Note: the PDK is modified. The flow below ran on IHP SG13G2 with a modified .lib file, in which the cells' delays, pin capacitances and power were randomly rescaled. The results are therefore not those of the original IHP SG13G2. The other PDK files (.lef, .gds, wire RC) are unchanged.

### config.mk
export PLATFORM = ihp-sg13g2
export DESIGN_NAME = ultrasonic_trigger_ctrl_flat
export DESIGN_NICKNAME = d
export VERILOG_FILES = /design/src/rtl/ultrasonic_pkg.sv /design/src/rtl/ultrasonic_trigger_ctrl_if.sv /design/src/rtl/echo_sync.sv /design/src/rtl/ultrasonic_trigger_ctrl.sv /design/src/flat_wrapper.sv
export SDC_FILE = /design/constraint.sdc
export NUM_CORES = 1
export LEC_CHECK = 0
export BUFFER_PORTS_ARGS = -buffer_cell sg13g2_buf_2
export CAP_MARGIN = 20
export CORE_MARGIN = 20
export CORE_UTILIZATION = 50
export DETAILED_ROUTE_END_ITERATION = 12
export GPL_TIMING_DRIVEN = 0
export LIB_FILES = /design/modified/sg13g2_stdcell_typ_1p20V_25C.lib
export PLACE_DENSITY_LB_ADDON = 0.15
export SKIP_CTS_REPAIR_TIMING = 1
export SLEW_MARGIN = 20
export SYNTH_ARGS = -nofsm -noshare
export SYNTH_HDL_FRONTEND = slang
export SYNTH_SLANG_ARGS = --single-unit
export TNS_END_PERCENT = 5
### constraint.sdc
create_clock -name clk -period 1.18 [get_ports clk]
set_input_delay 0.059 -clock clk [delete_from_list [all_inputs] [get_ports clk]]
set_output_delay 0.059 -clock clk [all_outputs]
set_load 0.005 [all_outputs]
### src/rtl/ultrasonic_pkg.sv
// Shared types and 50 MHz timing defaults for the ultrasonic ranging blocks.
package ultrasonic_pkg;

  typedef enum logic [2:0] {
    IDLE,
    TRIG,
    WAIT_ECHO,
    ECHO_HI,
    HOLDOFF
  } state_t;

  localparam int TRIG_CYCLES_DEF    = 500;
  localparam int ECHO_TIMEOUT_DEF   = 1_500_000;
  localparam int HOLDOFF_CYCLES_DEF = 3_000_000;
  localparam int CNT_W_DEF          = 21;

  function automatic int bits_for(input int v);
    return (v <= 1) ? 1 : $clog2(v + 1);
  endfunction

  // The shared counter also holds the hold-off load, which can exceed CNT_W.
  function automatic int cnt_width(input int w, input int a, input int b, input int c);
    int r;
    r = w;
    if (bits_for(a) > r) r = bits_for(a);
    if (bits_for(b) > r) r = bits_for(b);
    if (bits_for(c) > r) r = bits_for(c);
    return r;
  endfunction

endpackage

### src/rtl/ultrasonic_trigger_ctrl_if.sv
// Sensor-side and result signals of the ultrasonic trigger controller.
interface ultrasonic_trigger_ctrl_if
  import ultrasonic_pkg::*;
#(
  parameter int CNT_W = CNT_W_DEF
) ();

  logic             start;
  logic             echo;
  logic             trig;
  logic             busy;
  logic             done;
  logic             timeout;
  logic [CNT_W-1:0] echo_width;

  modport master (
    output start, echo,
    input  trig, busy, done, timeout, echo_width
  );

  modport slave (
    input  start, echo,
    output trig, busy, done, timeout, echo_width
  );

endinterface

### src/rtl/echo_sync.sv
// Two-flop synchroniser for the echo pin with rise/fall pulses; both edges see the same delay.
module echo_sync (
  input  logic clk,
  input  logic rst,
  input  logic din,
  output logic rise,
  output logic fall
);

  logic s1, s2, s3;

  always_ff @(posedge clk or posedge rst) begin
    if (rst) begin
      s1 <= 1'b0;
      s2 <= 1'b0;
      s3 <= 1'b0;
    end else begin
      s1 <= din;
      s2 <= s1;
      s3 <= s2;
    end
  end

  assign rise = s2 & ~s3;
  assign fall = ~s2 & s3;

endmodule

### src/rtl/ultrasonic_trigger_ctrl.sv
// HC-SR04 initiator: trigger pulse, echo width measurement, timeout and hold-off.
// Define ULTRA_AUTO_TRIG_EN for free-running measurements (start is then ignored).
//
// state     | meaning
// IDLE      | waiting for start (or auto re-trigger)
// TRIG      | trig pin high, counting TRIG_CYCLES down
// WAIT_ECHO | waiting for a fresh echo rising edge, counting timeout down
// ECHO_HI   | echo high, counting width up (saturating)
// HOLDOFF   | quiet time before the next trigger, echo ignored
module ultrasonic_trigger_ctrl
  import ultrasonic_pkg::*;
#(
  parameter int TRIG_CYCLES    = TRIG_CYCLES_DEF,
  parameter int ECHO_TIMEOUT   = ECHO_TIMEOUT_DEF,
  parameter int HOLDOFF_CYCLES = HOLDOFF_CYCLES_DEF,
  parameter int CNT_W          = CNT_W_DEF
) (
  input  logic                      clk,
  input  logic                      rst,
  ultrasonic_trigger_ctrl_if.slave  bus
);

  localparam int CI_W = cnt_width(CNT_W, TRIG_CYCLES, ECHO_TIMEOUT, HOLDOFF_CYCLES);

  localparam logic [CI_W-1:0] TRIG_LD  = CI_W'(TRIG_CYCLES - 1);
  localparam logic [CI_W-1:0] WAIT_LD  = CI_W'(ECHO_TIMEOUT - 1);
  localparam logic [CI_W-1:0] HOLD_LD  = CI_W'(HOLDOFF_CYCLES - 1);
  localparam logic [CI_W-1:0] ECHO_MAX = CI_W'(ECHO_TIMEOUT);

  state_t          state;
  logic [CI_W-1:0] cnt;
  logic            echo_rise;
  logic            echo_fall;
  logic            go;

  echo_sync u_echo_sync (
    .clk  (clk),
    .rst  (rst),
    .din  (bus.echo),
    .rise (echo_rise),
    .fall (echo_fall)
  );

`ifdef ULTRA_AUTO_TRIG_EN
  assign go = 1'b1;
`else
  assign go = bus.start;
`endif

  always_ff @(posedge clk or posedge rst) begin
    if (rst) begin
      state          <= IDLE;
      cnt            <= '0;
      bus.trig       <= 1'b0;
      bus.busy       <= 1'b0;
      bus.done       <= 1'b0;
      bus.timeout    <= 1'b0;
      bus.echo_width <= '0;
    end else begin
      bus.done <= 1'b0;
      case (state)
        IDLE: begin
          if (go) begin
            state    <= TRIG;
            cnt      <= TRIG_LD;
            bus.trig <= 1'b1;
            bus.busy <= 1'b1;
          end
        end
        TRIG: begin
          if (cnt == '0) begin
            state    <= WAIT_ECHO;
            cnt      <= WAIT_LD;
            bus.trig <= 1'b0;
          end else begin
            cnt <= cnt - 1'b1;
          end
        end
        WAIT_ECHO: begin
          // A rise seen on the last allowed cycle still counts as an echo.
          if (echo_rise) begin
            state <= ECHO_HI;
            cnt   <= CI_W'(1);
          end else if (cnt == '0) begin
            state       <= HOLDOFF;
            cnt         <= HOLD_LD;
            bus.timeout <= 1'b1;
            bus.done    <= 1'b1;
          end else begin
            cnt <= cnt - 1'b1;
          end
        end
        ECHO_HI: begin
          if (echo_fall) begin
            state          <= HOLDOFF;
            cnt            <= HOLD_LD;
            bus.echo_width <= cnt[CNT_W-1:0];
            bus.timeout    <= 1'b0;
            bus.done       <= 1'b1;
          end else if (cnt >= ECHO_MAX) begin
            state       <= HOLDOFF;
            cnt         <= HOLD_LD;
            bus.timeout <= 1'b1;
            bus.done    <= 1'b1;
          end else begin
            cnt <= cnt + 1'b1;
          end
        end
        HOLDOFF: begin
          if (cnt == '0) begin
            state    <= IDLE;
            bus.busy <= 1'b0;
          end else begin
            cnt <= cnt - 1'b1;
          end
        end
        default: begin
          state    <= IDLE;
          cnt      <= '0;
          bus.trig <= 1'b0;
          bus.busy <= 1'b0;
        end
      endcase
    end
  end

endmodule

### src/flat_wrapper.sv
// flat-port wrapper written by rule: the top's interface ports become plain ports
module ultrasonic_trigger_ctrl_flat import ultrasonic_pkg::*;
#(
  parameter int TRIG_CYCLES    = TRIG_CYCLES_DEF,
  parameter int ECHO_TIMEOUT   = ECHO_TIMEOUT_DEF,
  parameter int HOLDOFF_CYCLES = HOLDOFF_CYCLES_DEF,
  parameter int CNT_W          = CNT_W_DEF
)
  (clk, rst, bus_start, bus_echo, bus_trig, bus_busy, bus_done, bus_timeout, bus_echo_width);
  ultrasonic_trigger_ctrl_if #(.CNT_W(CNT_W)) bus_i ();
  input  logic clk;
  input  logic rst;
  input wire logic [$bits(bus_i.start)-1:0] bus_start;
  input wire logic [$bits(bus_i.echo)-1:0] bus_echo;
  output wire logic [$bits(bus_i.trig)-1:0] bus_trig;
  output wire logic [$bits(bus_i.busy)-1:0] bus_busy;
  output wire logic [$bits(bus_i.done)-1:0] bus_done;
  output wire logic [$bits(bus_i.timeout)-1:0] bus_timeout;
  output wire logic [$bits(bus_i.echo_width)-1:0] bus_echo_width;
  assign bus_i.start = bus_start;
  assign bus_i.echo = bus_echo;
  assign bus_trig = bus_i.trig;
  assign bus_busy = bus_i.busy;
  assign bus_done = bus_i.done;
  assign bus_timeout = bus_i.timeout;
  assign bus_echo_width = bus_i.echo_width;
  ultrasonic_trigger_ctrl #(.TRIG_CYCLES(TRIG_CYCLES), .ECHO_TIMEOUT(ECHO_TIMEOUT), .HOLDOFF_CYCLES(HOLDOFF_CYCLES), .CNT_W(CNT_W)) u_core (.clk(clk), .rst(rst), .bus(bus_i));
endmodule
### ihp-sg13g2_excerpts/config.mk
# Excerpt of ihp-sg13g2/config.mk
# A value set with ?= is a default, which the design's own settings replace.
export DONT_USE_CELLS += \
sg13g2_lgcp_1 \
sg13g2_sighold \
sg13g2_slgcp_1 \
sg13g2_dfrbp_2
export IO_PLACER_V ?= Metal2
export IO_PLACER_H ?= Metal3
export MIN_ROUTING_LAYER    ?= Metal2
export MAX_ROUTING_LAYER    ?= Metal5
### ihp-sg13g2_excerpts/tech.lef
# Excerpt of ihp-sg13g2/lef/sg13g2_tech.lef
LAYER Metal2
  TYPE ROUTING ;
  DIRECTION VERTICAL ;
  PITCH 0.48 ;
  WIDTH 0.20 ;
END Metal2
LAYER Metal3
  TYPE ROUTING ;
  DIRECTION HORIZONTAL ;
  PITCH 0.42 ;
  WIDTH 0.20 ;
END Metal3
LAYER Metal4
  TYPE ROUTING ;
  DIRECTION VERTICAL ;
  PITCH 0.48 ;
  WIDTH 0.20 ;
END Metal4
LAYER Metal5
  TYPE ROUTING ;
  DIRECTION HORIZONTAL ;
  PITCH 0.42 ;
  WIDTH 0.20 ;
END Metal5
# Excerpt of ihp-sg13g2/lef/sg13g2_stdcell.lef
SITE CoreSite
  CLASS CORE ;
  SIZE 0.48 BY 3.78 ;
END CoreSite
### ihp-sg13g2_excerpts/setRC.tcl
# Excerpt of ihp-sg13g2/setRC.tcl
# kohm/um and pF/um, for estimates until the routed wires are extracted.
set_layer_rc -layer Metal2 -resistance 2.53519E-03 -capacitance 1.69121E-04
set_layer_rc -layer Metal3 -resistance 1.54329E-03 -capacitance 1.82832E-04
set_layer_rc -layer Metal4 -resistance 6.31424E-04 -capacitance 1.66454E-04
set_layer_rc -layer Metal5 -resistance 6.84051E-04 -capacitance 8.57431E-05
set_wire_rc -signal -resistance 2.07259E-03 -capacitance 1.73072E-04
set_wire_rc -clock -resistance 2.48603E-03 -capacitance 1.44812E-04
### ihp-sg13g2_excerpts/modified/cells.lib
/* modified .lib: these are not the original PDK's values */
/* An excerpt, not the whole library; the values are the modified ones that the flow read. It holds,
   for a selection of cell families, the type with the most total area after synthesis of run 1. It
   also covers part of the worst setup path after synthesis of run 1. Some of that path's arcs have
   their delay table, with only the index points near the path's slews and loads. Where several
   tables fit an arc's edges, the slowest sets its delay; tables that set no delay on this path are
   left out. Further tables are examples, with their first few index points only. Other cells,
   attributes and tables are omitted. */
/* /design/modified/sg13g2_stdcell_typ_1p20V_25C.lib (modified) */
library (sg13g2_stdcell_typ_1p20V_25C) {
  delay_model : table_lookup;
  capacitive_load_unit (1,pf);
  leakage_power_unit : "1pW";
  time_unit : "1ns";
  voltage_unit : "1V";
  nom_voltage : 1.2;
  power_lut_template (POWER_7x7ds1) {
    variable_1 : input_transition_time;
    variable_2 : total_output_net_capacitance;
  }
  lu_table_template (TIMING_DELAY_7x7ds1) {
    variable_1 : input_net_transition;
    variable_2 : total_output_net_capacitance;
  }
  power_lut_template (passive_POWER_7x1ds1) {
    variable_1 : input_transition_time;
  }
  cell (sg13g2_a21oi_1) {
    area : 9.072;
    cell_leakage_power : 77.8444;
    pin (Y) {
      direction : "output";
      function : "!((A1*A2)+B1)";
      max_capacitance : 0.3;
    }
    pin (A1) {
      direction : "input";
      capacitance : 0.00352629;
    }
    pin (A2) {
      direction : "input";
      capacitance : 0.0035679;
    }
    pin (B1) {
      direction : "input";
      capacitance : 0.0033676;
    }
  }
  cell (sg13g2_a221oi_1) {
    area : 14.5152;
    pin (Y) {
      direction : "output";
      function : "!((A1*A2)+(B1*B2)+C1)";
      max_capacitance : 0.3;
      timing () {
        related_pin : "A1";
        timing_sense : negative_unate;
        timing_type : combinational;
        when : "(A2 * !B1 * !B2 * !C1)";
        cell_fall (TIMING_DELAY_7x7ds1) {
          index_1 ("0.0186, 0.0966");
          index_2 ("0.001, 0.0234");
          values ( \
            "0.0389965, 0.115065", \
            "0.0664473, 0.147077" \
          );
        }
      }
    }
    pin (A1) {
      direction : "input";
      capacitance : 0.00347086;
    }
    pin (A2) {
      direction : "input";
      capacitance : 0.00351289;
    }
    pin (B1) {
      direction : "input";
      capacitance : 0.0034217;
    }
    pin (B2) {
      direction : "input";
      capacitance : 0.00353409;
    }
    pin (C1) {
      direction : "input";
      capacitance : 0.0033414;
    }
  }
  cell (sg13g2_and2_1) {
    area : 9.072;
    pin (X) {
      direction : "output";
      function : "(A*B)";
      max_capacitance : 0.3;
      timing () {
        related_pin : "A";
        timing_sense : positive_unate;
        timing_type : combinational;
        cell_rise (TIMING_DELAY_7x7ds1) {
          index_1 ("0.0186, 0.0966");
          index_2 ("0.001, 0.0234");
          values ( \
            "0.0649715, 0.13238", \
            "0.0965175, 0.16488" \
          );
        }
      }
    }
    pin (A) {
      direction : "input";
      capacitance : 0.00221203;
    }
    pin (B) {
      direction : "input";
      capacitance : 0.00220642;
    }
  }
  cell (sg13g2_and4_1) {
    area : 14.5152;
    cell_leakage_power : 92.6645;
    pin (X) {
      direction : "output";
      function : "(A*B*C*D)";
      max_capacitance : 0.3;
    }
    pin (A) {
      direction : "input";
      capacitance : 0.0020617;
    }
    pin (B) {
      direction : "input";
      capacitance : 0.00217134;
    }
    pin (C) {
      direction : "input";
      capacitance : 0.00216734;
    }
    pin (D) {
      direction : "input";
      capacitance : 0.00217426;
    }
  }
  cell (sg13g2_buf_1) {
    area : 7.2576;
    cell_leakage_power : 94.8726;
    pin (X) {
      direction : "output";
      function : "A";
      max_capacitance : 0.3;
    }
    pin (A) {
      direction : "input";
      capacitance : 0.00194652;
    }
  }
  cell (sg13g2_buf_8) {
    area : 23.5872;
    pin (X) {
      direction : "output";
      function : "A";
      max_capacitance : 2.4;
      timing () {
        related_pin : "A";
        timing_sense : positive_unate;
        timing_type : combinational;
        cell_rise (TIMING_DELAY_7x7ds1) {
          index_1 ("0.0186, 0.0966");
          index_2 ("0.001, 0.1872");
          values ( \
            "0.0480485, 0.110691", \
            "0.0805635, 0.144218" \
          );
        }
      }
    }
    pin (A) {
      direction : "input";
      capacitance : 0.00736657;
    }
  }
  cell (sg13g2_dfrbpq_1) {
    area : 48.9888;
    cell_leakage_power : 525.831;
    pin (Q) {
      direction : "output";
      function : "IQ";
      max_capacitance : 0.3;
      timing () {
        related_pin : "CLK";
        timing_sense : non_unate;
        timing_type : rising_edge;
        cell_fall (TIMING_DELAY_7x7ds1) {
          index_1 ("0.0186, 0.0966");
          index_2 ("0.001, 0.0234");
          values ( \
            "0.0833139, 0.112924", \
            "0.103623, 0.133301" \
          );
        }
      }
    }
    pin (CLK) {
      direction : "input";
      capacitance : 0.00335131;
      internal_power () {
        rise_power (passive_POWER_7x1ds1) {
          index_1 ("0.0186, 0.0966");
          values ( \
            "0.00740136, 0.00714254" \
          );
        }
      }
    }
    pin (D) {
      direction : "input";
      capacitance : 0.00171774;
    }
    pin (RESET_B) {
      direction : "input";
      capacitance : 0.00615486;
    }
    ff (IQ,IQN) {
      clear : "RESET_B'";
      clocked_on : "CLK";
      next_state : "D";
    }
  }
  cell (sg13g2_inv_1) {
    area : 5.4432;
    cell_leakage_power : 49.1425;
    pin (Y) {
      direction : "output";
      function : "!(A)";
      max_capacitance : 0.3;
      timing () {
        related_pin : "A";
        timing_sense : negative_unate;
        timing_type : combinational;
        cell_rise (TIMING_DELAY_7x7ds1) {
          index_1 ("0.0186, 0.0966, 0.174");
          index_2 ("0.001, 0.0234");
          values ( \
            "0.0166574, 0.0687665", \
            "0.0322651, 0.103177", \
            "0.040062, 0.130434" \
          );
        }
      }
    }
    pin (A) {
      direction : "input";
      capacitance : 0.00301082;
    }
  }
  cell (sg13g2_mux2_1) {
    area : 18.144;
    cell_leakage_power : 258.656;
    pin (X) {
      direction : "output";
      function : "(!S*A0)+(S*A1)";
      max_capacitance : 0.3;
      timing () {
        related_pin : "A0";
        timing_sense : positive_unate;
        timing_type : combinational;
        cell_rise (TIMING_DELAY_7x7ds1) {
          index_1 ("0.0186, 0.0966");
          index_2 ("0.001, 0.0234, 0.039");
          values ( \
            "0.06221, 0.117818, 0.152772", \
            "0.0901744, 0.146045, 0.181074" \
          );
        }
      }
      internal_power () {
        related_pin : "S";
        rise_power (POWER_7x7ds1) {
          index_1 ("0.0186, 0.0966");
          index_2 ("0.001, 0.0234");
          values ( \
            "0.00644451, 0.00671473", \
            "0.00637966, 0.00663618" \
          );
        }
      }
    }
    pin (A0) {
      direction : "input";
      capacitance : 0.00325324;
    }
    pin (A1) {
      direction : "input";
      capacitance : 0.00337499;
    }
    pin (S) {
      direction : "input";
      capacitance : 0.00590886;
    }
  }
  cell (sg13g2_nand2_1) {
    area : 7.2576;
    cell_leakage_power : 69.0588;
    pin (Y) {
      direction : "output";
      function : "!(A*B)";
      max_capacitance : 0.3;
      timing () {
        related_pin : "A";
        timing_sense : negative_unate;
        timing_type : combinational;
        cell_rise (TIMING_DELAY_7x7ds1) {
          index_1 ("0.0186, 0.0966");
          index_2 ("0.001, 0.0234");
          values ( \
            "0.0118134, 0.0451674", \
            "0.0227269, 0.0673468" \
          );
        }
      }
    }
    pin (A) {
      direction : "input";
      capacitance : 0.0024819;
    }
    pin (B) {
      direction : "input";
      capacitance : 0.00256118;
    }
  }
  cell (sg13g2_nor2_1) {
    area : 7.2576;
    cell_leakage_power : 67.168;
    pin (Y) {
      direction : "output";
      function : "!(A+B)";
      max_capacitance : 0.3;
    }
    pin (A) {
      direction : "input";
      capacitance : 0.00319271;
    }
    pin (B) {
      direction : "input";
      capacitance : 0.00306501;
    }
  }
  cell (sg13g2_nor3_2) {
    area : 16.3296;
    pin (Y) {
      direction : "output";
      function : "!(A+B+C)";
      max_capacitance : 0.6;
      timing () {
        related_pin : "B";
        timing_sense : negative_unate;
        timing_type : combinational;
        cell_rise (TIMING_DELAY_7x7ds1) {
          index_1 ("0.0186, 0.0966");
          index_2 ("0.001, 0.0468");
          values ( \
            "0.0634036, 0.264007", \
            "0.0874587, 0.292518" \
          );
        }
        cell_fall (TIMING_DELAY_7x7ds1) {
          index_1 ("0.0186, 0.0966");
          index_2 ("0.001, 0.0468, 0.078");
          values ( \
            "0.0254763, 0.077457, 0.111487", \
            "0.0519522, 0.123391, 0.159835" \
          );
        }
      }
    }
    pin (A) {
      direction : "input";
      capacitance : 0.00604767;
    }
    pin (B) {
      direction : "input";
      capacitance : 0.00603939;
    }
    pin (C) {
      direction : "input";
      capacitance : 0.00585044;
    }
  }
  cell (sg13g2_nor4_2) {
    area : 21.7728;
    pin (Y) {
      direction : "output";
      function : "!(A+B+C+D)";
      max_capacitance : 0.6;
      timing () {
        related_pin : "A";
        timing_sense : negative_unate;
        timing_type : combinational;
        cell_rise (TIMING_DELAY_7x7ds1) {
          index_1 ("0.0186, 0.0966");
          index_2 ("0.001, 0.0468");
          values ( \
            "0.10898, 0.378392", \
            "0.133927, 0.403878" \
          );
        }
      }
    }
    pin (A) {
      direction : "input";
      capacitance : 0.00604682;
    }
    pin (B) {
      direction : "input";
      capacitance : 0.00600302;
    }
    pin (C) {
      direction : "input";
      capacitance : 0.00595566;
    }
    pin (D) {
      direction : "input";
      capacitance : 0.00581067;
    }
  }
  cell (sg13g2_o21ai_1) {
    area : 9.072;
    cell_leakage_power : 129.173;
    pin (Y) {
      direction : "output";
      function : "!((A1+A2)*B1)";
      max_capacitance : 0.3;
      timing () {
        related_pin : "A1";
        timing_sense : negative_unate;
        timing_type : combinational;
        cell_rise (TIMING_DELAY_7x7ds1) {
          index_1 ("0.0186, 0.0966");
          index_2 ("0.001, 0.0234");
          values ( \
            "0.0461206, 0.154303", \
            "0.0657903, 0.176662" \
          );
        }
      }
      internal_power () {
        related_pin : "B1";
        rise_power (POWER_7x7ds1) {
          index_1 ("0.0186, 0.0966, 0.174");
          index_2 ("0.001, 0.0234");
          values ( \
            "0.00157079, 0.00204713", \
            "0.00142854, 0.00182821", \
            "0.00156606, 0.00169404" \
          );
        }
      }
    }
    pin (A1) {
      direction : "input";
      capacitance : 0.00300068;
    }
    pin (A2) {
      direction : "input";
      capacitance : 0.00297313;
    }
    pin (B1) {
      direction : "input";
      capacitance : 0.00285657;
    }
  }
  cell (sg13g2_or3_1) {
    area : 12.7008;
    cell_leakage_power : 68.2769;
    pin (X) {
      direction : "output";
      function : "(A+B+C)";
      max_capacitance : 0.3;
      timing () {
        related_pin : "A";
        timing_sense : positive_unate;
        timing_type : combinational;
        cell_rise (TIMING_DELAY_7x7ds1) {
          index_1 ("0.0186, 0.0966, 0.174");
          index_2 ("0.001, 0.0234, 0.039");
          values ( \
            "0.0529362, 0.108402, 0.144244", \
            "0.0864624, 0.142251, 0.178061", \
            "0.109256, 0.16594, 0.201718" \
          );
        }
      }
    }
    pin (A) {
      direction : "input";
      capacitance : 0.00293148;
    }
    pin (B) {
      direction : "input";
      capacitance : 0.00285622;
    }
    pin (C) {
      direction : "input";
      capacitance : 0.00271548;
    }
  }
  cell (sg13g2_xnor2_1) {
    area : 14.5152;
    cell_leakage_power : 149.971;
    pin (Y) {
      direction : "output";
      function : "!(A^B)";
      max_capacitance : 0.3;
      timing () {
        related_pin : "A";
        timing_sense : non_unate;
        timing_type : combinational;
        cell_rise (TIMING_DELAY_7x7ds1) {
          index_1 ("0.0186, 0.0966, 0.174");
          index_2 ("0.001, 0.0234");
          values ( \
            "0.0299179, 0.102528", \
            "0.0450658, 0.120221", \
            "0.054476, 0.135502" \
          );
        }
      }
    }
    pin (A) {
      direction : "input";
      capacitance : 0.00624019;
    }
    pin (B) {
      direction : "input";
      capacitance : 0.00564802;
    }
  }
}
(results with the modified .lib)
# Cells and area after synthesis of run 1, for the excerpt's cell types

Instances and area:

| cell             | number | area of all instances (um2) |
|---|---|---|
| dfrbpq_1         | 53     | 2596.4 |
| mux2_1           | 22     | 399.2 |
| o21ai_1          | 37     | 335.7 |
| a21oi_1          | 30     | 272.2 |
| nand2_1          | 30     | 217.7 |
| nor2_1           | 24     | 174.2 |
| a221oi_1         | 10     | 145.2 |
| inv_1            | 24     | 130.6 |
| buf_1            | 17     | 123.4 |
| buf_8            | 4      | 94.3 |
| or3_1            | 6      | 76.2 |
| and4_1           | 5      | 72.6 |
| xnor2_1          | 4      | 58.1 |
| and2_1           | 6      | 54.4 |
| nor3_2           | 3      | 49.0 |
| nor4_2           | 2      | 43.5 |
| other types (17) | 107    | 1160.7 |
| all cells        | 384    | 6003.4 |

# Cell delays on the worst setup path before layout of run 1

No wires, ideal clock.

Path kind: register -> register
Clock arrival at the launching flip-flop: 0.0000 ns

Arcs:

| cell     | pins     | edges        | input slew (ns) | fanout | load (pF) | arc delay (ns) |
|---|---|---|---|---|---|---|
| dfrbpq_1 | CLK -> Q | rise -> fall | 0.0000          | 1      | 0.0072    | 0.0867 |
| buf_8    | A -> X   | fall -> fall | 0.0175          | 7      | 0.0252    | 0.0611 |
| nor4_2   | A -> Y   | fall -> rise | 0.0215          | 8      | 0.0233    | 0.2413 |
| and4_1   | B -> X   | rise -> rise | 0.2491          | 5      | 0.0137    | 0.2422 |
| and2_1   | A -> X   | rise -> rise | 0.0813          | 1      | 0.0075    | 0.1101 |
| buf_8    | A -> X   | rise -> rise | 0.0459          | 7      | 0.0218    | 0.0665 |
| a221oi_1 | A1 -> Y  | rise -> fall | 0.0220          | 1      | 0.0060    | 0.0574 |
| nor3_2   | B -> Y   | fall -> rise | 0.0659          | 1      | 0.0060    | 0.1004 |
| nor3_2   | B -> Y   | rise -> fall | 0.0769          | 1      | 0.0017    | 0.0463 |

Arrival time: 1.0119 ns
Required time: 1.1133 ns
Setup slack: 0.1014 ns

(results with the modified .lib)
==> out/qor.yml, run 1 <==
route:
  drtPass1Iterations: 4
  ant_nets: 0
  routedWlPerCell_um: 27.9
  drc: 0
  drt_iter0_markers: 348
  drt-vias-per-instance: 6.90
  drt_wl_total_mm: 13.6
  vias: 3367
clock_network:
  h-tree-depth: 3
  cts_tree: "done"
  root_buffer: "buf_4"
  cts_buffer_depth: 2
  cts_sinks: 53
  cts_buffers: 9
  insertion_delay_ps: 210
  path_clk_slew_ps: 50
logic_synthesis:
  yosys_warnings: 1
  ys_types: 33
  syn_area_mm2: 0.00600
  yosysTopAreaCell: "dfrbpq_1"
  netlist_instances: 384
  synth-seq-cells: 53
  ys.flop_type: "dfrbpq_1"
  synth_top_area_frac: 0.432
  ys_top_cells_by_count: "dfrbpq_1 (53), o21ai_1 (37), a21oi_1 (30), nand2_1 (30)"
  yosysSeqAreaShare: 0.432
  synthTopCellsByArea: "dfrbpq_1 (43%), mux2_1 (6.6%), o21ai_1 (5.6%), a21oi_1 (4.5%), nand2_1 (3.6%)"
  postSynthAreaPerCell_um2: 15.6
  post-synth-top-count-cell: "dfrbpq_1"
  synth_nets: 388
finish:
  drive_above_1_share: 0.207
  area_growth_pct: 19.0
  nNetsFinal: 491
  diodes: 0
  final_cell_area_mm2: 0.00714
pwr:
  ir_drop_mv: 7.38
  p_per_area_mw_per_mm2: 590
  leakage_uw: 0.218
run:
  max-cap-violations: 0
global_routing:
  grt_usage: 0.0802
  grt_pass1_vias: 3111
  grt-ovfl-total: 0
  antenna_found_initial: 0
  grt_max_degree: 9
  grt_pass1_wl_mm: 20.2
setup_path:
  path_class: "reg2reg"
  startpoint_type: "register"
  cp.required_ps: 1320
  path_max_fanout: 7
  setup.worst_path.end_class: "register"
  cp.arrival_ps: 1300
floorplan:
  die_area_mm2: 0.0224
  die_w_um: 150
  io_pins: 29
  start_util: 0.521
  core-area_mm2: 0.0115
  rows: 28
  die_h_um: 150
  nWellTaps: 0
sta:
  setup_viol: 0
  layout_min_cycle_time_ps: 1170
  rsz0062_at_grt: "true"
  slew_violations: 0
  timing.final.crit_share: 0.987
  setup_ws_ps: 15.0
  max_freq_mhz: 858
  fanout_violations: 0
  slew-limit-headroom: 0.889
  hold_slack_ps: 24.3
  max_slew.worst_pin.slew_ps: 278
  finalHoldViolCount: 0
  finalClockSkew_ps: 7.88
worst_hold_path:
  hold_path_class: "in2reg"
status:
  status: "completed"
place:
  dpl_cell_area_mm2: 0.00649
  post-place-ws_ps: -330
  gp_congestion: 0.488
  io_buffer_count: 28
  hpwlAfterDp_mm: 9.86
## report_power, final
part / switching, uW / internal (uW)
combinational: 970 / 533
sequential: 181 / 1860
clock: 423 / 250
total: 1570 / 2640
## critical path: stages, from the launching register on
cell and delay [ps]:
dfrbpq_2 120, buf_16 60, nor4_2 120, buf_2 110
nand4_1 90, buf_4 90, buf_8 70, o21ai_1 50
buf_2 90, and2_1 100, buf_8 70, nor2_2 30
a221oi_1 100
## cells by family (layout without fill, tap and decap cells)
group / Yosys count / count (layout) / share of synthesized area
and+or+nand+nor: 146 / 146 / 0.232
buffers and inverters: 54 / 158 / 0.0734
AOI/OAI and AO/OA: 102 / 102 / 0.174
muxes: 23 / 23 / 0.0728
xor gates and xnor gates: 6 / 6 / 0.0145
DFF: 53 / 53 / 0.432
## sequential cells by signal (all words and copies together), names as in the netlist
register and cells:
u_core.cnt 22, u_core.state 3, u_core.bus.trig 1, u_core.u_echo_sync.s3 1, u_core.u_echo_sync.s1 1, u_core.bus.done 1
u_core.bus.timeout 1, u_core.bus.busy 1, u_core.u_echo_sync.s2 1, u_core.bus.echo_width 21
## final timing paths
| path | start | end | slack [ps] | cells after the start |
|---|---|---|---|---|
| worst max-delay path | u_core.cnt[0]$_DFFE_PP0P_ | u_core.cnt[5]$_DFFE_PP0P_ | 10 | 12 |
| worst min-delay path | bus_start | u_core.bus.trig$_DFFE_PP0P_ | 20 | 3 |
| worst max register to register | u_core.cnt[0]$_DFFE_PP0P_ | u_core.cnt[5]$_DFFE_PP0P_ | 10 | 12 |
| worst min register to register | u_core.u_echo_sync.s1$_DFF_PP0_ | u_core.u_echo_sync.s2$_DFF_PP0_ | 110 | 0 |
| max in group asynchronous | rst | u_core.u_echo_sync.s1$_DFF_PP0_ | 510 | 5 |
| min in group asynchronous | rst | u_core.cnt[17]$_DFFE_PP0P_ | 170 | 3 |
## metrics by stage
step                 util  std cells  total power (uW)  TNS [ps]
CTS                 0.578        456              4010    -10640
finish              0.619        488              4210         0
detailed placement  0.563        444              3320    -10340
global placement    0.543        412              3250     -8730
floorplan               -        384              2950         0
global route        0.619        488              4460      -195
## final cells by class
cell class,instances,area (um^2)
sequential,53,2600
timing repair buffer,97,913
inverter,24,131
multi-input combinational,277,3060
fill,618,4390
clock buffer,12,174
buffer,25,267
## metal layers
| metal | GRT usage | wire length [um] | vias up |
|---|---|---|---|
| Metal5 | 0 | 8 | - |
| Metal4 | 0 | 1160 | 2 |
| Metal3 | 0.123 | 5720 | 193 |
| Metal2 | 0.208 | 6720 | 1548 |
| Metal1 | - | - | 1624 |
## placed cells by master, fill, tap and decap left out, types with 4 or more instances in the layout
cell type | synthesis | routed
buf_1 | 17 | 55
buf_2 | 7 | 53
dfrbpq_1 | 53 | 52
o21ai_1 | 37 | 37
nand2_1 | 30 | 29
a21oi_1 | 30 | 29
inv_1 | 24 | 24
mux2_1 | 22 | 22
nor2_1 | 24 | 20
buf_4 | 2 | 17
nand3_1 | 15 | 15
a22oi_1 | 13 | 13
a21o_1 | 12 | 12
nand4_1 | 11 | 11
a221oi_1 | 10 | 10
nor3_1 | 13 | 10
buf_8 | 4 | 7
nor3_2 | 3 | 6
nor2_2 | 2 | 6
nor4_2 | 2 | 6
or3_1 | 6 | 6
and2_1 | 6 | 6
or2_1 | 5 | 5
nand3b_1 | 4 | 4
nand2b_1 | 4 | 4
and4_1 | 5 | 4
xnor2_1 | 4 | 4
Note: power is estimated with default switching activity, not from simulation.
==> inputs of run 2 (changes only) <==
- ABC_AREA: not set -> 1
- PLACE_DENSITY_LB_ADDON: 0.15 -> 0.3
- TNS_END_PERCENT: 5 -> not set
(results with the modified .lib)
==> out/qor.yml, run 2 <==
finish:
  largest_reg_flops: 22  # unchanged
  drive_above_1_share: 0.116  # was 0.207
  regMostFlops: "u_core.cnt"  # unchanged
  nNetsFinal: 519  # was 491
  area_growth_pct: 11.7  # was 19.0%
  final_cell_mix: "nand2_1 (159), inv_1 (73), nand3_1 (63)"  # was buf_1 (55), buf_2 (53), dfrbpq_1 (52)
  diodes: 0  # unchanged
  reg_top3: "u_core.cnt: 22 flops, u_core.bus.echo_width: 21 flops, u_core.state: 3 flops"  # unchanged
  layout_commonest_cell: "nand2_1"  # was buf_1
run:
  max-cap-violations: 0  # unchanged
pwr:
  leakage_uw: 0.213  # was 0.218 uW
  p_per_area_mw_per_mm2: 846  # was 590 mW/mm^2
  ir_drop_mv: 10.8  # was 7.38 mV
  p_total_uw: 5450  # was 4210 uW
route:
  drc: 0  # unchanged
  drtPass1Iterations: 4  # unchanged
  vias: 3085  # was 3367
  drt-vias-per-instance: 5.98  # was 6.90
  drt_wl_total_mm: 11.6  # was 13.6 mm
  routedWlPerCell_um: 22.4  # was 27.9 um
  drt_iter0_markers: 222  # was 348
  ant_nets: 0  # unchanged
worst_hold_path:
  hold_path_class: "reg2reg"  # was in2reg
  hp-start: "u_core.u_echo_sync.s1$_DFF_PP0_"  # was bus_start
place:
  post-place-ws_ps: -297  # was -330 ps
  hpwlAfterDp_mm: 9.11  # was 9.86 mm
  gp_congestion: 0.470  # was 0.488
  io_buffer_count: 28  # unchanged
clock_network:
  cts_tree: "done"  # unchanged
  path_clk_slew_ps: 50  # about the same
  root_buffer: "buf_4"  # unchanged
  cts_buffers: 9  # unchanged
  cts_sinks: 53  # unchanged
  insertion_delay_ps: 200  # was 210 ps
  cts_buffer_depth: 2  # unchanged
  h-tree-depth: 3  # unchanged
logic_synthesis:
  ys_top_cells_by_count: "nand2_1 (159), inv_1 (73), nand3_1 (63), dfrbpq_1 (53), o21ai_1 (42)"  # was dfrbpq_1 (53), o21ai_1 (37), a21oi_1 (30), nand2_1 (30)
  synthTopCellsByArea: "dfrbpq_1 (45%), nand2_1 (20%), nand3_1 (9.9%), inv_1 (6.9%), o21ai_1 (6.6%)"  # was dfrbpq_1 (43%), mux2_1 (6.6%), o21ai_1 (5.6%), a21oi_1 (4.5%), nand2_1 (3.6%)
  syn_area_mm2: 0.00577  # was 0.00600 mm^2
  synth-seq-cells: 53  # unchanged
  yosysTopAreaCell: "dfrbpq_1"  # unchanged
  ys.flop_type: "dfrbpq_1"  # unchanged
  synth_top_area_frac: 0.450  # was 0.432
  ys_types: 18  # was 33
  netlist_instances: 449  # was 384
  yosysSeqAreaShare: 0.450  # was 0.432
  post-synth-top-count-cell: "nand2_1"  # was dfrbpq_1
  synth_nets: 453  # was 388
  postSynthAreaPerCell_um2: 12.8  # was 15.6 um^2
  yosys_warnings: 1  # unchanged
sta:
  slew_violations: 0  # unchanged
  max_freq_mhz: 903  # was 858 MHz
  layout_min_cycle_time_ps: 1110  # was 1170 ps
  finalClockSkew_ps: 9.23  # was 7.88 ps
  hold_slack_ps: 113  # was 24.3 ps
  fanout_violations: 0  # unchanged
  setup_ws_ps: 72.4  # was 15.0 ps
  max_slew.worst_pin.slew_ps: 245  # was 278 ps
  timing.final.crit_share: 0.939  # was 0.987
  setup_viol: 0  # unchanged
  slew-limit-headroom: 0.902  # was 0.889
  finalHoldViolCount: 0  # unchanged
setup_path:
  worst-path-buf-inv: 9  # was 6
  cp_top_family: "buffers and inverters"  # unchanged
  cp.required_ps: 1310  # was 1320 ps
  cp-startpoint: "u_core.cnt[0]$_DFFE_PP0P_"  # unchanged
  setup.worst_path.end_class: "register"  # unchanged
  crit_top_cell: "inv_2"
  slowest_stage: "dfrbpq_1"  # was dfrbpq_2
  cp.arrival_ps: 1240  # was 1300 ps
  critPathMaxStageDelay_ps: 120  # about the same
  startpoint_type: "register"  # unchanged
  path_cells: "inv_4, nand3_1, inv_2, nand4_1, inv_2, nand4_1, inv_2, nand4_1, inv_2, nand3_1, nand2_2, buf_8, buf_8, buf_16, buf_8, nand2_1, nand2_1"  # was buf_16, nor4_2, buf_2, nand4_1, buf_4, buf_8, o21ai_1, buf_2, and2_1, buf_8, nor2_2, a221oi_1
  path_max_fanout: 8  # was 7
  reg2reg_from: "u_core.cnt[0]$_DFFE_PP0P_"  # unchanged
  path_class: "reg2reg"  # unchanged
floorplan:
  core-area_mm2: 0.0109  # was 0.0115 mm^2
  die_h_um: 147  # was 150 um
  die_w_um: 147  # was 150 um
  start_util: 0.528  # was 0.521
  nWellTaps: 0  # unchanged
  rows: 27  # was 28
  io_pins: 29  # unchanged
  die_area_mm2: 0.0217  # was 0.0224 mm^2
status:
  status: "completed"  # unchanged
global_routing:
  grt_max_degree: 9  # unchanged
  grt_pass1_vias: 2967  # was 3111
  grt_usage: 0.0746  # was 0.0802
  grt-ovfl-total: 0  # unchanged
  grt_pass1_wl_mm: 18.4  # was 20.2 mm
  antenna_found_initial: 0  # unchanged
==> run 2: cell types whose count changed in the layout (fill, tap and decap cells not counted), sizes merged, moves of 6 or more <==
cell / change
buf: -56
nand2: +135
nor3: -15
a21oi: -29
nor2: -26
nor4: -9
a21o: -7
mux2: -22
or3: -6
nand3: +48
a221oi: -10
inv: +57
and2: -6
a22oi: -10
==> run 2: per-layer routing <==
layer   wire length (um)  part of all wire  vias up  track usage
Metal5                43            0.0037        -            0
Metal4               784             0.068        5     0.000642
Metal3              4750              0.41      120        0.115
Metal2              5980              0.52     1366        0.192
Metal1                 -                 -     1594            -
==> run 2: final timing paths <==
path,endpoint,slack (ps),depth (start not counted)
hold reg to reg,u_core.u_echo_sync.s2$_DFF_PP0_,110,0
max in group asynchronous,u_core.bus.echo_width[7]$_DFFE_PP0P_,430,6
setup / recovery,u_core.cnt[18]$_DFFE_PP0P_,70,17
min in group asynchronous,u_core.cnt[20]$_DFFE_PP0P_,250,4
setup reg to reg,u_core.cnt[18]$_DFFE_PP0P_,70,17
hold / removal,u_core.u_echo_sync.s2$_DFF_PP0_,110,0
==> run 2: per-stage QoR <==
stage | setup TNS [ps] | utilization | instance area, um^2 | cells
global route | -33.8 | 0.590 | 6440 | 516
global placement | -6980 | 0.551 | 6020 | 477
CTS | -2820 | 0.580 | 6330 | 508
floorplan | 0 | - | 5770 | 449
finish | 0 | 0.590 | 6440 | 516
detailed placement | -2610 | 0.564 | 6160 | 496
==> run 2: cell type report <==
type,count,area [um^2]
Timing Repair Buffer,55,503
Multi-Input combinational cell,303,2550
Sequential cell,53,2600
Buffer,12,158
Fill cell,632,4480
Clock buffer,12,174
Inverter,81,466
==> run 2: report_power, final <==
group          internal, uW  switching, uW  total [uW]
Combinational           733           1550        2280
Clock                   251            424         675
Sequential             2230            265        2500
Total                  3210           2240        5450
==> run 2: cells by family (layout without fill, tap and decap cells) <==
| kind of cell | Yosys count | in the layout | share of synthesized area |
|---|---|---|---|
| xor+xnor | 6 | 6 | 0.0151 |
| flops | 53 | 53 | 0.450 |
| compound gates | 51 | 51 | 0.0843 |
| simple gates | 246 | 246 | 0.342 |
| buf+inv | 93 | 160 | 0.108 |
==> inputs of run 3 (changes only) <==
- CORE_UTILIZATION: 50 -> 52
- CTS_CLUSTER_DIAMETER: not set -> 120
- SYNTH_HIERARCHICAL: not set -> 1
(results with the modified .lib)
==> out/qor.yml, run 3 <==
sta:
  layout_min_cycle_time_ps: 1270  # was 1110 ps
  finalHoldViolCount: 0  # unchanged
  rsz0062_at_grt: "true"
  max_freq_mhz: 786  # was 903 MHz
  timing.final.crit_share: 1.08  # was 0.939
  max_slew.worst_pin.slew_ps: 245  # about the same
  setup_ws_ps: -92.3  # was 72.4 ps
  finalClockSkew_ps: 6.41  # was 9.23 ps
  finalSetupTns_ps: -1520  # was 0 ps
  hold_slack_ps: 40.3  # was 113 ps
  setup_viol: 26  # was 0
  fanout_violations: 0  # unchanged
  slew_violations: 0  # unchanged
  slew-limit-headroom: 0.902  # about the same
pwr:
  p_per_area_mw_per_mm2: 333  # was 846 mW/mm^2
  ir_drop_mv: 5.58  # was 10.8 mV
  leakage_uw: 0.196  # was 0.213 uW
route:
  ant_nets: 0  # unchanged
  drt-vias-per-instance: 6.04  # was 5.98
  vias: 3361  # was 3085
  drtPass1Iterations: 4  # unchanged
  drc: 0  # unchanged
  routedWlPerCell_um: 21.9  # was 22.4 um
  drt_iter0_markers: 288  # was 222
  drt_wl_total_mm: 12.2  # was 11.6 mm
global_routing:
  grt_pass1_wl_mm: 18.3  # was 18.4 mm
  grt-ovfl-total: 0  # unchanged
  grt_usage: 0.0747  # was 0.0746
  grt_max_degree: 9  # unchanged
  antenna_found_initial: 0  # unchanged
  gr-usage-metal3: 0.119  # was 0.115
  grt_busiest_layer: "Metal2"  # unchanged
  metal2_usage: 0.188  # was 0.192
  grt_util_metal4: 0.000866  # was 0.000642
  grt_pass1_vias: 3006  # was 2967
setup_path:
  setup.worst_path.end_class: "register"  # unchanged
  timing.rr.end: "u_core/cnt[3]$_DFFE_PP0P_"  # was u_core.cnt[18]$_DFFE_PP0P_
  cp.required_ps: 1310  # about the same
  startpoint_type: "register"  # unchanged
  path_class: "reg2reg"  # unchanged
  cp-startpoint: "u_core/cnt[0]$_DFFE_PP0P_"  # was u_core.cnt[0]$_DFFE_PP0P_
  endpoint: "u_core/cnt[3]$_DFFE_PP0P_"  # was u_core.cnt[18]$_DFFE_PP0P_
  cp.arrival_ps: 1410  # was 1240 ps
  reg2reg_depth: 18  # was 17
  path_max_fanout: 5  # was 8
  reg2reg_from: "u_core/cnt[0]$_DFFE_PP0P_"  # was u_core.cnt[0]$_DFFE_PP0P_
  reg2reg_slack_ps: -90  # was 70 ps
logic_synthesis:
  post-synth-top-count-cell: "nand2_1"  # unchanged
  synth_nets: 455  # was 453
  ys_top_cells_by_count: "nand2_1 (160), inv_1 (73), nand3_1 (54), dfrbpq_1 (53), o21ai_1 (39)"  # was nand2_1 (159), inv_1 (73), nand3_1 (63), dfrbpq_1 (53), o21ai_1 (42)
  postSynthAreaPerCell_um2: 12.9  # was 12.8 um^2
  synthTopCellsByArea: "dfrbpq_1 (45%), nand2_1 (20%), nand3_1 (8.4%), inv_1 (6.8%), o21ai_1 (6.1%)"  # was dfrbpq_1 (45%), nand2_1 (20%), nand3_1 (9.9%), inv_1 (6.9%), o21ai_1 (6.6%)
  yosys_warnings: 5  # was 1
  yosysSeqAreaShare: 0.445  # was 0.450
  ys.flop_type: "dfrbpq_1"  # unchanged
  synth-seq-cells: 53  # unchanged
  synth_top_area_frac: 0.445  # was 0.450
  netlist_instances: 451  # was 449
  ys_types: 19  # was 18
  yosysTopAreaCell: "dfrbpq_1"  # unchanged
  syn_area_mm2: 0.00583  # was 0.00577 mm^2
place:
  hpwlAfterDp_mm: 8.87  # was 9.11 mm
  dpl_cell_area_mm2: 0.00621  # was 0.00616 mm^2
  io_buffer_count: 28  # unchanged
  placed_cells: 496  # unchanged
  gp_congestion: 0.495  # was 0.470
clock_network:
  h-tree-depth: 3  # unchanged
  cts_buffers: 9  # unchanged
  path_clk_slew_ps: 50  # about the same
  cts_buffer_depth: 2  # unchanged
  insertion_delay_ps: 200  # about the same
  cts_tree: "done"  # unchanged
  root_buffer: "buf_4"  # unchanged
  cts_sinks: 53  # unchanged
floorplan:
  die_h_um: 146  # was 147 um
  io_pins: 29  # unchanged
  start_util: 0.541  # was 0.528
  die_area_mm2: 0.0213  # was 0.0217 mm^2
  die_w_um: 146  # was 147 um
  nWellTaps: 0  # unchanged
  rows: 27  # unchanged
  core-area_mm2: 0.0108  # was 0.0109 mm^2
finish:
  drive_above_1_share: 0.142  # was 0.116
  regMostFlops: "u_core/cnt"  # was u_core.cnt
  final_cell_count_no_fill: 556  # was 516
  nNetsFinal: 559  # was 519
  final_cell_area_mm2: 0.00690  # was 0.00644 mm^2
  largest_reg_flops: 22  # unchanged
  diodes: 0  # unchanged
  final_cell_mix: "nand2_1 (152), inv_1 (70), buf_1 (64)"  # was nand2_1 (159), inv_1 (73), nand3_1 (63)
  reg_top3: "u_core/cnt: 22 flops, u_core/bus.echo_width: 21 flops, u_core/state: 3 flops"  # was u_core.cnt: 22 flops, u_core.bus.echo_width: 21 flops, u_core.state: 3 flops
  fillerInstances: 591  # was 632
  layout_commonest_cell: "nand2_1"  # unchanged
  area_growth_pct: 18.3  # was 11.7%
worst_hold_path:
  hold_path_class: "in2async"  # was reg2reg
run:
  max-cap-violations: 0  # unchanged
status:
  failed_checks: "negative setup slack"
  status: "complete, but fails checks"  # was completed
==> run 3: worst max-delay path: stages, from the launching register on <==
cell,delay [ps]
dfrbpq_2,110
inv_4,30
nand4_1,80
inv_1,50
nand4_1,80
inv_1,40
nand4_1,90
inv_2,50
nand4_1,110
inv_2,40
nand4_1,100
inv_1,40
nand4_1,70
buf_8,80
nand2_2,40
inv_8,30
buf_16,60
buf_1,70
o21ai_1,60
==> run 3: cell families after synthesis <==
family | count (synthesis) | synth area share
AND/OR/NAND/NOR | 246 | 0.341
buffers and inverters | 95 | 0.113
flip-flops | 53 | 0.445
AO/OA/AOI/OAI | 52 | 0.0880
XOR/XNOR | 5 | 0.0124
==> run 3: area by class of cell <==
| class | instances | area (um^2) | area share |
|---|---|---|---|
| flip-flops and latches | 53 | 2600 | 0.377 |
| multi-input cells | 303 | 2600 | 0.377 |
| repair buffers | 93 | 842 | 0.122 |
| inverters | 84 | 508 | 0.0736 |
| clock buffers | 12 | 174 | 0.0252 |
| plain buffers | 11 | 167 | 0.0242 |
==> run 3: stage by stage <==
stage / power [uW] / worst slack (ps) / util
final: 2300 / -92.3 / 0.640
after global routing: 2390 / -186 / 0.640
after CTS: 2320 / -339 / 0.592
after detailed placement: 1630 / -333 / 0.576
after global placement: 1630 / -167 / 0.565
after floorplan: 1620 / 84.8 / -
==> run 3: power by group <==
| part | switching (uW) | internal [uW] |
|---|---|---|
| Clock | 435 | 251 |
| Combinational | 34.0 | 9.21 |
| Sequential | 1.91 | 1570 |
==> run 3: worst min-delay path by stage <==
stage                                         start                         endpoint  slack [ps]  depth (start not counted)
floorplan                                  bus_echo  u_core/u_echo_sync/s1$_DFF_PP0_          80                          0
global placement    u_core/u_echo_sync/s1$_DFF_PP0_  u_core/u_echo_sync/s2$_DFF_PP0_         100                          0
detailed placement  u_core/u_echo_sync/s1$_DFF_PP0_  u_core/u_echo_sync/s2$_DFF_PP0_         100                          0
CTS                                        bus_echo  u_core/u_echo_sync/s1$_DFF_PP0_         -90                          1
global route                                    rst  u_core/u_echo_sync/s2$_DFF_PP0_          20                          2
finish                                          rst  u_core/u_echo_sync/s2$_DFF_PP0_          40                          2
==> run 3: routing by layer <==
layer / wire length (um) / vias up
Metal2: 6130 / 1515
Metal1: - / 1679
Metal5: 0 / -
Metal3: 5210 / 167
Metal4: 867 / 0
